[config.mk]
export PLATFORM = ihp-sg13g2
export DESIGN_NAME = aclk_counter_gen_flat
export DESIGN_NICKNAME = d
export VERILOG_FILES = /design/src/rtl/aclk_counter_gen_if.sv /design/src/rtl/aclk_counter_gen.sv /design/src/flat_wrapper.sv
export SDC_FILE = /design/constraint.sdc
export NUM_CORES = 1
export LEC_CHECK = 0
export BUFFER_PORTS_ARGS = -buffer_cell sg13g2_buf_2
export CAP_MARGIN = 20
export CORE_UTILIZATION = 55
export DETAILED_ROUTE_END_ITERATION = 6
export GPL_TIMING_DRIVEN = 1
export HOLD_SLACK_MARGIN = 0.15
export PLACE_DENSITY = 0.86
export SLEW_MARGIN = 25
export SYNTH_ARGS = -nofsm -noshare
export SYNTH_HDL_FRONTEND = slang
export SYNTH_SLANG_ARGS = --single-unit
[constraint.sdc]
create_clock -name clk -period 2.3 [get_ports clk]
set_input_delay 0.46 -clock clk [delete_from_list [all_inputs] [get_ports clk]]
set_output_delay 0.46 -clock clk [all_outputs]
set_load 0.005 [all_outputs]
[src/rtl/aclk_counter_gen_if.sv]
// Bus bundle between the tick/load source and the BCD time counter.
// The counter drives the time, PM flag and the one-cycle status pulses.
// Seconds outputs exist only when ACLK_SECONDS_EN is defined.
interface aclk_counter_gen_if;
  logic       tick;
  logic       load_new_c;
  logic [3:0] new_current_time_ms_hr;
  logic [3:0] new_current_time_ls_hr;
  logic [3:0] new_current_time_ms_min;
  logic [3:0] new_current_time_ls_min;
  logic       new_pm;
  logic [3:0] current_ms_hr;
  logic [3:0] current_ls_hr;
  logic [3:0] current_ms_min;
  logic [3:0] current_ls_min;
  logic       current_pm;
  logic       load_err;
  logic       rollover;
`ifdef ACLK_SECONDS_EN
  logic [3:0] current_ms_sec;
  logic [3:0] current_ls_sec;
`endif

  modport master (
`ifdef ACLK_SECONDS_EN
    input  current_ms_sec, current_ls_sec,
`endif
    output tick, load_new_c, new_current_time_ms_hr, new_current_time_ls_hr,
           new_current_time_ms_min, new_current_time_ls_min, new_pm,
    input  current_ms_hr, current_ls_hr, current_ms_min, current_ls_min,
           current_pm, load_err, rollover
  );

  modport slave (
`ifdef ACLK_SECONDS_EN
    output current_ms_sec, current_ls_sec,
`endif
    input  tick, load_new_c, new_current_time_ms_hr, new_current_time_ls_hr,
           new_current_time_ms_min, new_current_time_ls_min, new_pm,
    output current_ms_hr, current_ls_hr, current_ms_min, current_ls_min,
           current_pm, load_err, rollover
  );
endinterface

[src/rtl/aclk_counter_gen.sv]
// BCD hh:mm(:ss with ACLK_SECONDS_EN) counter, prescaled tick, 12/24h, load check.
// Latency: 1 cycle from qualifying tick or load to registered outputs.
// No backpressure: every tick/load is consumed; priority reset > load > tick.
module aclk_counter_gen #(
  parameter int TICKS_PER_UNIT = 1,
  parameter int HOUR_12        = 0
) (
  input logic              clk,
  input logic              reset,
  aclk_counter_gen_if.slave bus
);

  logic [3:0] ms_hr_q, ls_hr_q, ms_min_q, ls_min_q;
  logic [3:0] ms_hr_d, ls_hr_d, ms_min_d, ls_min_d;
  logic       pm_q, pm_d;
  logic       load_err_q, load_err_d;
  logic       roll_q, roll_d;
  logic       load_ok;
  logic       adv;
  logic       min_adv;
  logic       digits_ok, hr_ok;
`ifdef ACLK_SECONDS_EN
  logic [3:0] ms_sec_q, ls_sec_q, ms_sec_d, ls_sec_d;
`endif

  // Validate the requested time; only legal BCD times may ever be loaded.
  always_comb begin
    digits_ok = (bus.new_current_time_ms_hr  <= 4'd9) &&
                (bus.new_current_time_ls_hr  <= 4'd9) &&
                (bus.new_current_time_ms_min <= 4'd5) &&
                (bus.new_current_time_ls_min <= 4'd9);
    if (HOUR_12 != 0)
      hr_ok = ((bus.new_current_time_ms_hr == 4'd0) && (bus.new_current_time_ls_hr != 4'd0)) ||
              ((bus.new_current_time_ms_hr == 4'd1) && (bus.new_current_time_ls_hr <= 4'd2));
    else
      hr_ok = (bus.new_current_time_ms_hr <= 4'd1) ||
              ((bus.new_current_time_ms_hr == 4'd2) && (bus.new_current_time_ls_hr <= 4'd3));
    load_ok = digits_ok && hr_ok;
  end

  generate
    if (TICKS_PER_UNIT > 1) begin : g_presc
      localparam int PW = $clog2(TICKS_PER_UNIT);
      localparam logic [PW-1:0] TOP = PW'(TICKS_PER_UNIT - 1);
      logic [PW-1:0] presc_q, presc_d;

      // Prescaler: clears on an accepted load, wraps on the advancing tick.
      always_comb begin
        presc_d = presc_q;
        if (bus.load_new_c) begin
          if (load_ok) presc_d = '0;
        end else if (bus.tick) begin
          presc_d = (presc_q == TOP) ? '0 : presc_q + 1'b1;
        end
      end

      assign adv = bus.tick && !bus.load_new_c && (presc_q == TOP);

      // Prescaler register.
      always_ff @(posedge clk) begin
        if (!reset) presc_q <= '0;
        else        presc_q <= presc_d;
      end
    end else begin : g_nopresc
      assign adv = bus.tick && !bus.load_new_c;
    end
  endgenerate

  // Next-state: load takes precedence; otherwise ripple the BCD carry chain.
  always_comb begin
    ms_hr_d    = ms_hr_q;
    ls_hr_d    = ls_hr_q;
    ms_min_d   = ms_min_q;
    ls_min_d   = ls_min_q;
    pm_d       = pm_q;
    load_err_d = 1'b0;
    roll_d     = 1'b0;
    min_adv    = 1'b0;
`ifdef ACLK_SECONDS_EN
    ms_sec_d   = ms_sec_q;
    ls_sec_d   = ls_sec_q;
`endif
    if (bus.load_new_c) begin
      if (load_ok) begin
        ms_hr_d  = bus.new_current_time_ms_hr;
        ls_hr_d  = bus.new_current_time_ls_hr;
        ms_min_d = bus.new_current_time_ms_min;
        ls_min_d = bus.new_current_time_ls_min;
        pm_d     = (HOUR_12 != 0) ? bus.new_pm : 1'b0;
`ifdef ACLK_SECONDS_EN
        ms_sec_d = 4'd0;
        ls_sec_d = 4'd0;
`endif
      end else begin
        load_err_d = 1'b1;
      end
    end else if (adv) begin
`ifdef ACLK_SECONDS_EN
      if (ls_sec_q == 4'd9) begin
        ls_sec_d = 4'd0;
        if (ms_sec_q == 4'd5) begin
          ms_sec_d = 4'd0;
          min_adv  = 1'b1;
        end else begin
          ms_sec_d = ms_sec_q + 4'd1;
        end
      end else begin
        ls_sec_d = ls_sec_q + 4'd1;
      end
`else
      min_adv = 1'b1;
`endif
    end

    if (min_adv) begin
      if (ls_min_q != 4'd9) begin
        ls_min_d = ls_min_q + 4'd1;
      end else begin
        ls_min_d = 4'd0;
        if (ms_min_q != 4'd5) begin
          ms_min_d = ms_min_q + 4'd1;
        end else begin
          ms_min_d = 4'd0;
          if (HOUR_12 != 0) begin
            if (ms_hr_q == 4'd1 && ls_hr_q == 4'd1) begin
              // 11 -> 12 flips AM/PM; leaving PM means the day wrapped.
              ls_hr_d = 4'd2;
              pm_d    = ~pm_q;
              roll_d  = pm_q;
            end else if (ms_hr_q == 4'd1 && ls_hr_q == 4'd2) begin
              ms_hr_d = 4'd0;
              ls_hr_d = 4'd1;
            end else if (ls_hr_q == 4'd9) begin
              ms_hr_d = ms_hr_q + 4'd1;
              ls_hr_d = 4'd0;
            end else begin
              ls_hr_d = ls_hr_q + 4'd1;
            end
          end else begin
            if (ms_hr_q == 4'd2 && ls_hr_q == 4'd3) begin
              ms_hr_d = 4'd0;
              ls_hr_d = 4'd0;
              roll_d  = 1'b1;
            end else if (ls_hr_q == 4'd9) begin
              ms_hr_d = ms_hr_q + 4'd1;
              ls_hr_d = 4'd0;
            end else begin
              ls_hr_d = ls_hr_q + 4'd1;
            end
          end
        end
      end
    end
  end

  // Time/status registers; reset shows midnight in either hour mode.
  always_ff @(posedge clk) begin
    if (!reset) begin
      ms_hr_q    <= (HOUR_12 != 0) ? 4'd1 : 4'd0;
      ls_hr_q    <= (HOUR_12 != 0) ? 4'd2 : 4'd0;
      ms_min_q   <= 4'd0;
      ls_min_q   <= 4'd0;
      pm_q       <= 1'b0;
      load_err_q <= 1'b0;
      roll_q     <= 1'b0;
`ifdef ACLK_SECONDS_EN
      ms_sec_q   <= 4'd0;
      ls_sec_q   <= 4'd0;
`endif
    end else begin
      ms_hr_q    <= ms_hr_d;
      ls_hr_q    <= ls_hr_d;
      ms_min_q   <= ms_min_d;
      ls_min_q   <= ls_min_d;
      pm_q       <= pm_d;
      load_err_q <= load_err_d;
      roll_q     <= roll_d;
`ifdef ACLK_SECONDS_EN
      ms_sec_q   <= ms_sec_d;
      ls_sec_q   <= ls_sec_d;
`endif
    end
  end

  assign bus.current_ms_hr  = ms_hr_q;
  assign bus.current_ls_hr  = ls_hr_q;
  assign bus.current_ms_min = ms_min_q;
  assign bus.current_ls_min = ls_min_q;
  assign bus.current_pm     = pm_q;
  assign bus.load_err       = load_err_q;
  assign bus.rollover       = roll_q;
`ifdef ACLK_SECONDS_EN
  assign bus.current_ms_sec = ms_sec_q;
  assign bus.current_ls_sec = ls_sec_q;
`endif

endmodule
[src/flat_wrapper.sv]
// flat-port wrapper written by rule: the top's interface ports become plain ports
module aclk_counter_gen_flat 
#(
  parameter int TICKS_PER_UNIT = 1,
  parameter int HOUR_12        = 0
)
  (clk, reset, bus_tick, bus_load_new_c, bus_new_current_time_ms_hr, bus_new_current_time_ls_hr, bus_new_current_time_ms_min, bus_new_current_time_ls_min, bus_new_pm, bus_current_ms_hr, bus_current_ls_hr, bus_current_ms_min, bus_current_ls_min, bus_current_pm, bus_load_err, bus_rollover);
  aclk_counter_gen_if bus_i ();
  input logic clk;
  input logic reset;
  input wire logic [$bits(bus_i.tick)-1:0] bus_tick;
  input wire logic [$bits(bus_i.load_new_c)-1:0] bus_load_new_c;
  input wire logic [$bits(bus_i.new_current_time_ms_hr)-1:0] bus_new_current_time_ms_hr;
  input wire logic [$bits(bus_i.new_current_time_ls_hr)-1:0] bus_new_current_time_ls_hr;
  input wire logic [$bits(bus_i.new_current_time_ms_min)-1:0] bus_new_current_time_ms_min;
  input wire logic [$bits(bus_i.new_current_time_ls_min)-1:0] bus_new_current_time_ls_min;
  input wire logic [$bits(bus_i.new_pm)-1:0] bus_new_pm;
  output wire logic [$bits(bus_i.current_ms_hr)-1:0] bus_current_ms_hr;
  output wire logic [$bits(bus_i.current_ls_hr)-1:0] bus_current_ls_hr;
  output wire logic [$bits(bus_i.current_ms_min)-1:0] bus_current_ms_min;
  output wire logic [$bits(bus_i.current_ls_min)-1:0] bus_current_ls_min;
  output wire logic [$bits(bus_i.current_pm)-1:0] bus_current_pm;
  output wire logic [$bits(bus_i.load_err)-1:0] bus_load_err;
  output wire logic [$bits(bus_i.rollover)-1:0] bus_rollover;
  assign bus_i.tick = bus_tick;
  assign bus_i.load_new_c = bus_load_new_c;
  assign bus_i.new_current_time_ms_hr = bus_new_current_time_ms_hr;
  assign bus_i.new_current_time_ls_hr = bus_new_current_time_ls_hr;
  assign bus_i.new_current_time_ms_min = bus_new_current_time_ms_min;
  assign bus_i.new_current_time_ls_min = bus_new_current_time_ls_min;
  assign bus_i.new_pm = bus_new_pm;
  assign bus_current_ms_hr = bus_i.current_ms_hr;
  assign bus_current_ls_hr = bus_i.current_ls_hr;
  assign bus_current_ms_min = bus_i.current_ms_min;
  assign bus_current_ls_min = bus_i.current_ls_min;
  assign bus_current_pm = bus_i.current_pm;
  assign bus_load_err = bus_i.load_err;
  assign bus_rollover = bus_i.rollover;
  aclk_counter_gen #(.TICKS_PER_UNIT(TICKS_PER_UNIT), .HOUR_12(HOUR_12)) u_core (.clk(clk), .reset(reset), .bus(bus_i));
endmodule
Yosys cells after proc, flatten, opt, wreduce, memory -nomap -nowiden
Index checks and enable logic that the tools add are counted.

Bits in registers: 18. Input bits: 21. Output and inout port bits: 19. Word-level logic and storage cells: 65.

Add/subtract/negate cells: 4. Magnitude comparators: 6. Equal/unequal tests: 6. Muxes and demuxes: 27. Bitwise gates (word level): 2. Reduce and logical (&&, ||, !) cells: 14.

Operators by type and width (number): $mux W4 (23); $add A4 B1 Y4 const B (4); $eq A4 B2 Y1 const B (3); $le A4 B4 Y1 const B (3); $logic_and A1 B1 Y1 (7); $eq A4 B4 Y1 const B (1); $le A4 B1 Y1 const B (1); $le A4 B2 Y1 const B (1); $le A4 B3 Y1 const B (1); $mux W1 (4); $ne A4 B3 Y1 const B (1); $ne A4 B4 Y1 const B (1); $reduce_and A2 Y1 (2); $reduce_bool A2 Y1 (2); $reduce_or A4 Y1 (1); $not A1 Y1 (2); $logic_not A1 Y1 (1); $logic_or A1 B1 Y1 (1).

Logic depth before layout (Yosys ltp)
Gate-level depths: netlist of run 1.

Depth after elaboration: 12. Mapped depth: 6. Mapped depth without buffers: 5.

Least setup slack after synthesis of run 1
Ideal clock, no wire load.

Kind: input -> register. Start: input bus_new_current_time_ls_min[2]. End: register u_core.ls_hr_q[3] (netlist: u_core.bus.current_ls_hr[3]). Library setup time: 140 ps. Data arrival time: 1272 ps. Data required time: 2160 ps. Slack: 888 ps. Stages: 6. Path buffers: 1. Cell sequence: o21ai_1 > nand4_1 > or2_1 > buf_4 > a21o_1 > a221oi_1.

Word-level cells in the longest chain between the ends: 8.

Ends and longest elaborated chain: start, declared (line flat_wrapper.sv:16) `input wire logic [$bits(bus_i.new_current_time_ls_min)-1:0] bus_new_current_time_ls_min;`; $le A4 B4 Y1 * (line aclk_counter_gen.sv:31) `(bus.new_current_time_ls_min <= 4'd9);`; $logic_and A1 B1 Y1 * (line aclk_counter_gen.sv:30) `(bus.new_current_time_ms_min <= 4'd5) &&`; $logic_and A1 B1 Y1 * (line aclk_counter_gen.sv:38) `load_ok = digits_ok && hr_ok;`; $mux W4 * (line aclk_counter_gen.sv:84) `if (load_ok) begin`; $mux W4 * (line aclk_counter_gen.sv:83) `if (bus.load_new_c) begin`; $mux W4 (line aclk_counter_gen.sv:120) `if (ms_min_q != 4'd5) begin`; $mux W4 (line aclk_counter_gen.sv:116) `if (ls_min_q != 4'd9) begin`; $mux W4 * (line aclk_counter_gen.sv:115) `if (min_adv) begin`; end signal, assigned (line aclk_counter_gen.sv:160) `ls_hr_q <= (HOUR_12 != 0) ? 4'd2 : 4'd0;`; end signal, assigned (line aclk_counter_gen.sv:172) `ls_hr_q <= ls_hr_d;`; end, declared (line aclk_counter_gen.sv:13) `logic [3:0] ms_hr_q, ls_hr_q, ms_min_q, ls_min_q;`.

Mark *: on every way between the ends. The rest lies on a longest branch, timed or not. A chain may end at the register's enable or synchronous reset.

Final worst setup path of run 1
Start: input bus_new_current_time_ms_hr[2]. End: register u_core.ls_hr_q[3] (netlist: u_core.bus.current_ls_hr[3]).

Word-level cells in the longest chain between the ends: 10. Elaborated cells on any way between the ends: 14. Those cells by class: order compare (2); eq/ne (1); mux (5); reduce/logical (6).

Ends and longest elaborated chain: start, declared (line flat_wrapper.sv:13) `input wire logic [$bits(bus_i.new_current_time_ms_hr)-1:0] bus_new_current_time_ms_hr;`; $le A4 B4 Y1 (line aclk_counter_gen.sv:28) `digits_ok = (bus.new_current_time_ms_hr <= 4'd9) &&`; $logic_and A1 B1 Y1 (line aclk_counter_gen.sv:28); $logic_and A1 B1 Y1 (line aclk_counter_gen.sv:29) `(bus.new_current_time_ls_hr <= 4'd9) &&`; $logic_and A1 B1 Y1 (line aclk_counter_gen.sv:30); $logic_and A1 B1 Y1 * (line aclk_counter_gen.sv:38); $mux W4 * (line aclk_counter_gen.sv:84); $mux W4 * (line aclk_counter_gen.sv:83); $mux W4 (line aclk_counter_gen.sv:120); $mux W4 (line aclk_counter_gen.sv:116); $mux W4 * (line aclk_counter_gen.sv:115).

Marks and branches as above.

==> impl_metrics.csv, run 1 <==
group,metric,value,unit
pwr,clkPwrFrac,19.5,%
yosys,syn-cell-area,2160,µm²
min_path,min-delay-path-class,"reg2reg",
sta,drv_fanout,0,
global_route,grt.total_usage,7.41,%
pwr,internal-power,489,µW
route,drc,0,
global_route,grt_start_max_net_pins,9,
layout,final_nets,231,
placement,gp_congestion,0.518,
sta,drv_slew,0,
layout,final_cell_mix,"42 x buf_2, 18 x dfrbpq_1, 18 x tiehi",
clock_tree,clk_latency,0.19,ns
pwr,power.total,583,µW
sta,tns,0,ns
worst_setup_path,reg2regPathDepth,6,
min_path,worstHoldStart,"u_core.bus.current_ls_min[3]$_SDFFE_PN0P_",
layout,seqCellArea,882,µm²
global_route,grt-ovfl-total,0,
yosys,synthDominantCellAreaShare,40.9,%
layout,drive_above_1_share,21.9,%
worst_setup_path,crit_buf_inv,1,
floorplan,start_util,57.6,%
route,firstDrtPassIters,4,
min_path,hold_end,"u_core.bus.current_ls_min[3]$_SDFFE_PN0P_",
sta,hold_viol,0,
worst_setup_path,r2r_slack,0.96,ns
pwr,total_leakage_power,0.0766,µW
route,num_vias,1259,
worst_setup_path,critPathArrivalTime,1.49,ns
pwr,p_comb_share,7.0,%
global_route,grt_pass1_vias,1235,
pwr,switching_share,16.2,%
floorplan,io_pins,40,
placement,hpwl,3.79,mm
yosys,synth_top_area_cell,"dfrbpq_1",
floorplan,tapcell.inserted,0,
yosys,ys_warn_count,1,
clock_tree,cts_resized,0,
route,wl_per_cell,22.1,µm
sta,hold_slack,0.341,ns
route,wl,4.63,mm
layout,area_growth,22.8,%
clock_tree,ctsLongestPathBuffers,2,
pwr,p_seq_share,73.5,%
sta,worst_slew_pin_slew,0.336,ns
min_path,min_path_cells,2,
worst_setup_path,r2r-end,"u_core.bus.current_ms_hr[1]$_SDFF_PN0_",
route,vias_per_cell,6.00,
worst_setup_path,worstPathCellList,"buf_2 -> nor3_2 -> nand4_1 -> or2_1 -> a21o_1 -> a221oi_1",
route,ant_nets,0,
yosys,yosysSeqAreaShare,40.9,%
yosys,syn_avg_cell_area,14.3,µm²
worst_setup_path,crit_fanout,6,
sta,setup_violations,0,
layout,num_antenna_cells,0,
clock_tree,cts_hold_buf,0,
worst_setup_path,worstSetupEndpointType,"flop",
floorplan,dieWidth,97.6,µm
clock_tree,cts_tree,"done",
clock_tree,clock-sinks,18,
layout,fin_util,70.7,%
clock_tree,cts_root_buf,"buf_2",
clock_tree,numCtsBuffers,5,
yosys,synthDistinctLibCells,31,
worst_setup_path,cp-start-kind,"input pin",
route,drtIter0Drc,120,
sta,fmax,0.692,GHz
job,max_cap_viol_count,0,
pwr,ir_drop,3370,µV
layout,fillers,202,
worst_setup_path,cpPeakStageDelay,0.33,ns
floorplan,std_cell_rows,16,
layout,final_common_cell,"buf_2",
global_route,grt_pass1_wl,7.64,mm
worst_setup_path,crit_path_top_delay_cell,"nand4_1",
sta,slew_headroom,86.6,%
layout,multiInputGateArea,1170,µm²
global_route,antenna_found_initial,0,
placement,port_buffers,37,
worst_setup_path,cp.required,2.35,ns
floorplan,core,3740,µm²
status,status,"complete, no violations",
sta,fin_crit_sh,62.8,%
worst_setup_path,critPathKind,"in2reg",
clock_tree,post_cts.repair.setup_buffers,0,
sta,fin_crit,1.44,ns
floorplan,die-height,97.6,µm
floorplan,die_area,9530,µm²
yosys,yosys-top-cells-area,"dfrbpq_1 41%, o21ai_1 6.7%, a21oi_1 5.9%",
clock_tree,cts_max_level,2,
pwr,power.density,220,nW/µm²
yosys,ys_seq_elements,18,
sta,fin_skew,0.00788,ns
yosys,syn-instance-count,151,
pwr,switchingPower,94.3,µW
worst_setup_path,reg2reg_from,"u_core.bus.current_ls_min[3]$_SDFFE_PN0P_",
worst_setup_path,path_delay_family,"simple AND/OR/NAND/NOR gates",
clock_tree,clk_pin_slew_worst_paths,0.06,ns
sta,rsz0062_at_grt,"no",
-- tightest hold or removal path: stages, from the launching register on --
cell and delay [ns]:
dfrbpq_1 0.21, nand3_1 0.05, a21oi_1 0.06
-- area by class of cell --
type | instances | area share [%]
clock buffer | 5 | 1.71
clock inverter | 2 | 0.411
inverter | 9 | 1.85
multi-input combinational | 117 | 44.0
sequential | 18 | 33.3
tie | 19 | 5.21
timing repair buffer | 40 | 13.5
-- stage by stage --
stage | setup slack (ns) | cells | instance area (µm²)
2_1_floorplan | 0.888 | 168 | 2280
3_3_place_gp | 0.684 | 203 | 2590
3_5_place_dp | 0.691 | 203 | 2590
4_1_cts | 0.890 | 210 | 2650
5_1_grt | 0.787 | 210 | 2650
6_report | 0.856 | 210 | 2650
-- worst max path at each step --
| stage | startpoint | endpoint | slack [ns] | cells past startpoint |
|---|---|---|---|---|
| after CTS | bus_new_current_time_ms_hr[2] | u_core.bus.current_ls_hr[3]$_SDFF_PN0_ | 0.89 | 6 |
| after global routing | bus_new_current_time_ls_hr[2] | u_core.bus.current_ms_hr[1]$_SDFF_PN0_ | 0.79 | 6 |
| after global placement | bus_new_current_time_ls_min[2] | u_core.bus.current_ls_hr[3]$_SDFF_PN0_ | 0.68 | 6 |
| after detailed placement | bus_new_current_time_ms_hr[2] | u_core.bus.current_ls_hr[3]$_SDFF_PN0_ | 0.69 | 6 |
| after floorplan | bus_new_current_time_ls_min[2] | u_core.bus.current_ls_hr[3]$_SDFF_PN0_ | 0.89 | 6 |
| final | bus_new_current_time_ms_hr[2] | u_core.bus.current_ls_hr[3]$_SDFF_PN0_ | 0.86 | 6 |
-- power by group through the flow --
stage	clock (µW)	combinational (µW)	sequential, µW
after global routing	132	45.8	428
after CTS	119	40.0	428
after floorplan	0	18.6	435
after global placement	0	38.7	435
after detailed placement	0	39.9	436
final	114	40.6	429
-- sequential cells by signal (all words and copies together) (netlist names) --
name / cells
u_core.bus.current_ls_min: 4
u_core.bus.current_ls_hr: 4
u_core.bus.rollover: 1
u_core.bus.current_ms_min: 4
u_core.bus.current_ms_hr: 4
u_core.bus.load_err: 1
-- synth_stat cells, drive strengths merged --
library cell,number
dfrbpq,18
o21ai,16
a21oi,14
nand2,14
nor2,12
inv,9
a221oi,7
nor3,7
nand3,6
nand4,6
and3,5
buf,5
nand2b,5
nor2b,5
a21o,3
and2,3
and4,3
or2,3
nand3b,2
nor4,2
xnor2,2
a22oi,1
mux2,1
tiehi,1
tielo,1
-- layer usage --
| layer | routed length, µm | GRT usage [%] | vias up |
|---|---|---|---|
| Metal1 | - | - | 657 |
| Metal2 | 2570 | 20.8 | 540 |
| Metal3 | 1800 | 9.99 | 60 |
| Metal4 | 251 | 0.421 | 2 |
| Metal5 | 10 | 0 | - |
-- kinds of logic (layout without fill, tap and decap cells) --
logic type	count (synthesis)	count (layout)	synth area share (%)
other	2	19	0.673
muxes	1	1	0.841
AOI/OAI and AO/OA	41	41	19.6
DFF	18	18	40.9
buffers and inverters	14	56	4.37
xor gates and xnor gates	2	2	1.35
and+or+nand+nor	73	73	32.3
Power figures use the tool's default switching activity.
==> inputs of run 2 (changes only) <==
--- a/config.mk
+++ b/config.mk
@@ -7,11 +7,11 @@
 export LEC_CHECK = 0
 export BUFFER_PORTS_ARGS = -buffer_cell sg13g2_buf_2
 export CAP_MARGIN = 20
-export CORE_UTILIZATION = 55
+export CORE_UTILIZATION = 47
 export DETAILED_ROUTE_END_ITERATION = 6
 export GPL_TIMING_DRIVEN = 1
 export HOLD_SLACK_MARGIN = 0.15
-export PLACE_DENSITY = 0.86
+export PLACE_DENSITY = 0.79
 export SLEW_MARGIN = 25
 export SYNTH_ARGS = -nofsm -noshare
 export SYNTH_HDL_FRONTEND = slang
==> constraint.sdc (replaced) <==
create_clock -name clk -period 1.2 [get_ports clk]
set_input_delay 0.24 -clock clk [delete_from_list [all_inputs] [get_ports clk]]
set_output_delay 0.24 -clock clk [all_outputs]
set_load 0.005 [all_outputs]
==> run 2 against run 1 <==
Net effect:
- clock skew grew 0.0015 ns
- sequential power grew 91%
- clock power grew 100%
- flip-flop and latch count is the same
- utilization shrank 4.8 points
- highest routed layer is now Metal4
==> impl_metrics.csv, run 2 (synthesis results as in run 1) <==
group,metric,value,unit
worst_setup_path,critPathKind,"reg2reg",
route,drc,0,
job,max_cap_viol_count,0,
sta,setup_slack,0.102,ns
pwr,internal-power,944,µW
global_route,grt_start_max_net_pins,9,
floorplan,core,4320,µm²
route,ant_nets,0,
clock_tree,cts_hold_buf,0,
placement,dpl_worst_slack,-0.0388,ns
clock_tree,clk_pin_slew_worst_paths,0.06,ns
layout,final_cell_mix,"42 x buf_2, 24 x buf_1, 18 x tiehi",
route,drtIter0Drc,107,
pwr,p_seq_share,71.6,%
clock_tree,cts_root_buf,"buf_2",
pwr,switchingPower,198,µW
sta,drv_fanout,0,
clock_tree,clk_latency,0.20,ns
floorplan,start_util,50.0,%
layout,final_nets,254,
sta,fin_crit_sh,91.5,%
pwr,p_comb_share,8.0,%
clock_tree,cts_tree,"done",
layout,fin_util,65.9,%
sta,hold_viol,0,
floorplan,tapcell.inserted,0,
global_route,grt.total_usage,7.05,%
placement,placed_cell_area,2770,µm²
pwr,ir_drop,2970,µV
worst_setup_path,crit_path_top_delay_cell,"dfrbpq_1",
route,num_vias,1351,
global_route,antenna_found_initial,0,
floorplan,std_cell_rows,17,
route,vias_per_cell,5.80,
min_path,min-delay-path-class,"in2reg",
layout,finish.instance_area,2850,µm²
layout,num_antenna_cells,0,
sta,setup_violations,0,
route,firstDrtPassIters,4,
global_route,grt_pass1_vias,1341,
placement,hpwl,4.04,mm
floorplan,die_area,10600,µm²
route,wl,4.95,mm
worst_setup_path,critPathArrivalTime,1.16,ns
sta,drv_slew,0,
layout,drive_above_1_share,23.2,%
sta,fin_skew,0.00937,ns
floorplan,io_pins,40,
pwr,clkPwrFrac,20.3,%
floorplan,dieWidth,103,µm
global_route,grt-ovfl-total,0,
sta,slew_headroom,91.6,%
placement,gp_congestion,0.565,
clock_tree,post_cts.repair.setup_buffers,0,
clock_tree,clock-sinks,18,
placement,dp_cells,226,
global_route,grt_pass1_wl,8.16,mm
status,status,"complete, no violations",
pwr,total_leakage_power,0.102,µW
route,wl_per_cell,21.3,µm
worst_setup_path,worstSetupEndpointType,"flop",
sta,fmax,0.911,GHz
clock_tree,numCtsBuffers,5,
worst_setup_path,worstPathCellList,"nand2b_1 -> nor4_2 -> and3_1 -> a22oi_1 -> a221oi_1",
layout,area_growth,32.0,%
worst_setup_path,cp.required,1.26,ns
sta,fin_crit,1.10,ns
floorplan,die-height,103,µm
worst_setup_path,crit_fanout,5,
layout,final_common_cell,"buf_2",
pwr,switching_share,17.3,%
pwr,power.total,1140,µW
pwr,power.density,401,nW/µm²
worst_setup_path,cp-start-kind,"flop",
worst_setup_path,cpPeakStageDelay,0.23,ns
placement,port_buffers,37,
sta,worst_slew_pin_slew,0.212,ns
layout,fin_cells,233,
clock_tree,ctsLongestPathBuffers,2,
clock_tree,cts_max_level,2,
[run 2: what timing repair did]
action | CTS | global route
endpoints found under the hold margin | 0 | 0
resized for setup | 0 | 6
setup endpoints to repair | 0 | 8
[run 2: metal layers]
layer   global-route usage, %  routed length (µm)  up-vias  part of all wire, %
Metal2                   19.0                2670      598                   54
Metal1                      -                   -      704                    -
Metal5                      0                   0        -                    0
Metal4                  0.139                 271        0                  5.5
Metal3                   10.3                2010       49                   41
[run 2: power groups by stage]
stage | Combinational [µW] | Sequential, µW | Clock [µW]
global route | 103 | 816 | 268
global placement | 87.2 | 832 | 0
finish | 91.6 | 818 | 232
floorplan | 35.6 | 834 | 0
CTS | 89.6 | 817 | 238
detailed placement | 89.2 | 832 | 0
[run 2: worst paths after layout]
check | startpoint | endpoint | slack (ns) | cells past startpoint
worst max-delay path | u_core.bus.current_ls_hr[3]$_SDFF_PN0_ | u_core.bus.current_ms_hr[1]$_SDFF_PN0_ | 0.10 | 5
worst min-delay path | bus_new_current_time_ms_min[0] | u_core.bus.current_ms_min[0]$_SDFF_PN0_ | 0.22 | 3
worst max register to register | u_core.bus.current_ls_hr[3]$_SDFF_PN0_ | u_core.bus.current_ms_hr[1]$_SDFF_PN0_ | 0.10 | 5
worst min register to register | u_core.bus.current_ms_hr[0]$_SDFF_PN0_ | u_core.bus.current_ms_hr[0]$_SDFF_PN0_ | 0.35 | 1
[run 2: cell type report]
type	instances	area [µm²]
tie cells	19	138
multi-input cells	117	1180
fillers	235	1470
clock buffers	5	45.4
repair buffers	63	539
inverters	9	49.0
clock inverters	2	10.9
flip-flops and latches	18	885
[run 2: critical path: cells and delay by family, from the launching register on]
kind	cells	cell delay, ns
simple gates	3	0.52
compound gates	2	0.22
flops	1	0.23
[run 2: per-stage QoR]
stage	hold WS, ns	setup TNS [ns]
after floorplan	0.304	0
after global placement	0.316	-0.0422
after detailed placement	0.324	-0.190
after CTS	0.216	0
after global routing	0.200	-0.000236
final	0.221	0
==> inputs of run 3 (changes only) <==
--- a/config.mk
+++ b/config.mk
@@ -5,13 +5,14 @@
 export SDC_FILE = /design/constraint.sdc
 export NUM_CORES = 1
 export LEC_CHECK = 0
+export ABC_AREA = 1
 export BUFFER_PORTS_ARGS = -buffer_cell sg13g2_buf_2
 export CAP_MARGIN = 20
-export CORE_UTILIZATION = 47
+export CORE_UTILIZATION = 48
 export DETAILED_ROUTE_END_ITERATION = 6
 export GPL_TIMING_DRIVEN = 1
 export HOLD_SLACK_MARGIN = 0.15
-export PLACE_DENSITY = 0.79
+export PLACE_DENSITY = 0.8
 export SLEW_MARGIN = 25
 export SYNTH_ARGS = -nofsm -noshare
 export SYNTH_HDL_FRONTEND = slang
==> run 3 against run 2 <==
Net effect:
- first-iteration DRC count shrank 25%
- cell count grew 5.6%
- design area shrank 1.3%
- combinational power grew 15%
- highest routed layer unchanged
- routed wire length shrank 9.4%
- count of clock-buffer cells in the layout is the same
- clock power shrank 3%
- flip-flop and latch count is the same
- sequential share of layout area grew 0.29 points
- setup slack gained 0.0039 ns
- global-route usage shrank 0.81 points
==> impl_metrics.csv, run 3 <==
group,metric,value,unit
status,status,"complete, no violations",
min_path,min-delay-path-class,"in2reg",
sta,drv_fanout,0,
layout,area_growth,27.1,%
sta,hold_viol,0,
worst_setup_path,r2r-end,"u_core.bus.current_ms_hr[3]$_SDFF_PN0_",
job,max_cap_viol_count,0,
layout,final_cell_mix,"45 x buf_2, 31 x nand2_1, 22 x a21oi_1",
clock_tree,cts_root_buf,"buf_2",
pwr,switching_share,17.3,%
worst_setup_path,critPathArrivalTime,1.17,ns
pwr,clkPwrFrac,19.4,%
yosys,yosysSeqAreaShare,39.9,%
layout,final_common_cell,"buf_2",
yosys,synth_ff_type,"dfrbpq_1",
placement,gp_congestion,0.519,
yosys,ys_seq_elements,18,
global_route,antenna_found_initial,0,
floorplan,tapcell.inserted,0,
clock_tree,cts_hold_buf,0,
min_path,hold_end,"u_core.bus.current_ms_hr[0]$_SDFF_PN0_",
pwr,ir_drop,5140,µV
worst_setup_path,reg2regPathDepth,8,
worst_setup_path,crit_fanout,5,
sta,slew_headroom,92.8,%
clock_tree,cts_resized,0,
yosys,yosys.area_share.simple,35.1,%
route,wl_per_cell,18.3,µm
yosys,synth_comb_area_leader,"simple AND/OR/NAND/NOR gates",
yosys,synth_most_common_cell,"nand2_1",
floorplan,die_area,10600,µm²
global_route,grt-ovfl-total,0,
layout,final_nets,267,
worst_setup_path,worstSetupEndpointType,"flop",
min_path,worstHoldStart,"bus_new_current_time_ms_hr[0]",
global_route,grt_pass1_vias,1289,
floorplan,std_cell_rows,17,
placement,port_buffers,37,
yosys,synth_top_area_cell,"dfrbpq_1",
yosys,syn-cell-area,2210,µm²
sta,drv_slew,0,
sta,rsz0062_at_grt,"no",
yosys,ys_warn_count,1,
yosys,synth.area.mux_share,0,%
floorplan,dieWidth,103,µm
worst_setup_path,critPathKind,"reg2reg",
sta,fin_skew,0.0172,ns
clock_tree,numCtsBuffers,5,
layout,num_antenna_cells,0,
route,firstDrtPassIters,4,
global_route,grt_start_max_net_pins,9,
global_route,grt_pass1_wl,7.28,mm
yosys,syn-instance-count,175,
yosys,synthTopCellsByCount,"31 x nand2_1, 22 x a21oi_1, 19 x inv_1, 19 x nor2_1, 18 x dfrbpq_1",
pwr,total_leakage_power,0.104,µW
pwr,p_comb_share,9.1,%
clock_tree,cts_max_level,2,
pwr,switchingPower,200,µW
min_path,min_path_cells,3,
worst_setup_path,reg2reg_from,"u_core.bus.current_ms_min[0]$_SDFF_PN0_",
floorplan,core,4320,µm²
sta,fin_crit_sh,91.2,%
worst_setup_path,r2r_slack,0.11,ns
worst_setup_path,cp-start-kind,"flop",
route,drtIter0Drc,80,
clock_tree,clk_latency,0.20,ns
yosys,synth_xor_xnor_area_share,3.28,%
floorplan,die-height,103,µm
yosys,syn_avg_cell_area,12.6,µm²
sta,worst_slew_pin_slew,0.181,ns
worst_setup_path,cp.required,1.28,ns
clock_tree,ctsLongestPathBuffers,2,
layout,drive_above_1_share,22.8,%
route,wl,4.49,mm
sta,fin_crit,1.09,ns
floorplan,start_util,51.2,%
route,num_vias,1271,
clock_tree,clock-sinks,18,
yosys,synthDominantCellAreaShare,39.9,%
pwr,internal-power,957,µW
route,drc,0,
clock_tree,cts_tree,"done",
pwr,power.density,412,nW/µm²
pwr,p_seq_share,71.5,%
yosys,synth_compound_area_share,14.3,%
sta,fmax,0.914,GHz
floorplan,io_pins,40,
route,vias_per_cell,5.17,
placement,hpwl,3.64,mm
yosys,synthDistinctLibCells,27,
global_route,grt.total_usage,6.25,%
sta,setup_violations,0,
clock_tree,clk_pin_slew_worst_paths,0.06,ns
pwr,power.total,1160,µW
sta,tns,0,ns
clock_tree,post_cts.repair.setup_buffers,0,
route,ant_nets,0,
yosys,yosys-top-cells-area,"dfrbpq_1 40%, nand2_1 10%, a21oi_1 9.0%",
run 3: cell count changes after synthesis, moves of 4 or more:
cell      delta
nand2_1     +17
nor2_1       +8
o21ai_1      -7
a21oi_1      +8
and3_1       -4
a221oi_1     -7
inv_1       +10
nor2b_1      +6
run 3: how the worst max path moves through the flow:
stage / from / to
final: u_core.bus.current_ms_min[0]$_SDFF_PN0_ / u_core.bus.current_ms_hr[3]$_SDFF_PN0_
after global routing: u_core.bus.current_ls_min[3]$_SDFFE_PN0P_ / u_core.bus.current_ls_hr[2]$_SDFF_PN0_
after CTS: u_core.bus.current_ls_min[3]$_SDFFE_PN0P_ / u_core.bus.current_ls_hr[2]$_SDFF_PN0_
after detailed placement: bus_new_current_time_ms_hr[2] / u_core.bus.current_ls_hr[1]$_SDFF_PN0_
after global placement: bus_new_current_time_ms_hr[2] / u_core.bus.current_ls_hr[1]$_SDFF_PN0_
after floorplan: bus_tick / u_core.bus.current_ms_hr[3]$_SDFF_PN0_
run 3: cell families (layout without fill, tap and decap cells):
group | Yosys count | in the layout
buf+inv | 25 | 79
simple gates | 91 | 91
compound gates | 34 | 34
flops | 18 | 18
other cells | 2 | 19
xor+xnor | 5 | 5
run 3: per-stage QoR:
step | hold slack (ns) | util [%] | std cells | area, µm² | setup slack (ns)
after CTS | 0.227 | 64.9 | 245 | 2800 | 0.0934
after detailed placement | 0.310 | 63.6 | 238 | 2750 | 0.0188
after floorplan | 0.300 | - | 192 | 2330 | 0.144
final | 0.237 | 65.0 | 246 | 2810 | 0.106
after global routing | 0.221 | 65.0 | 246 | 2810 | 0.0105
after global placement | 0.310 | 63.6 | 238 | 2750 | 0.0539
run 3: power by group through the flow:
stage | clock (µW) | combinational (µW) | sequential, µW
CTS | 231 | 104 | 827
global route | 255 | 118 | 827
finish | 225 | 105 | 827
global placement | 0 | 102 | 841
detailed placement | 0 | 104 | 841
floorplan | 0 | 55.0 | 843
run 3: area by class of cell:
cell class / instances / area, µm²
Clock buffer: 5 / 45.4
Clock inverter: 2 / 10.9
Fill cell: 248 / 1510
Inverter: 21 / 118
Multi-Input combinational cell: 130 / 1160
Sequential cell: 18 / 882
Tie cell: 19 / 138
Timing Repair Buffer: 51 / 450
run 3: routing by layer:
metal | track usage (%) | part of all wire (%) | wire length [µm] | vias up
Metal4 | 0 | 3.4 | 151 | 0
Metal3 | 9.72 | 44 | 1970 | 37
Metal1 | - | - | - | 699
Metal5 | 0 | 0 | 0 | -
Metal2 | 16.1 | 53 | 2370 | 535
run 3: critical path, stage by stage, from the launching register on:
cell and delay [ns]:
dfrbpq_1 0.23, inv_1 0.06, nor2_1 0.08, nand2b_1 0.16, nor3_2 0.14, nand4_1 0.14
nand2_1 0.06, nand2_1 0.05, nor2b_1 0.05
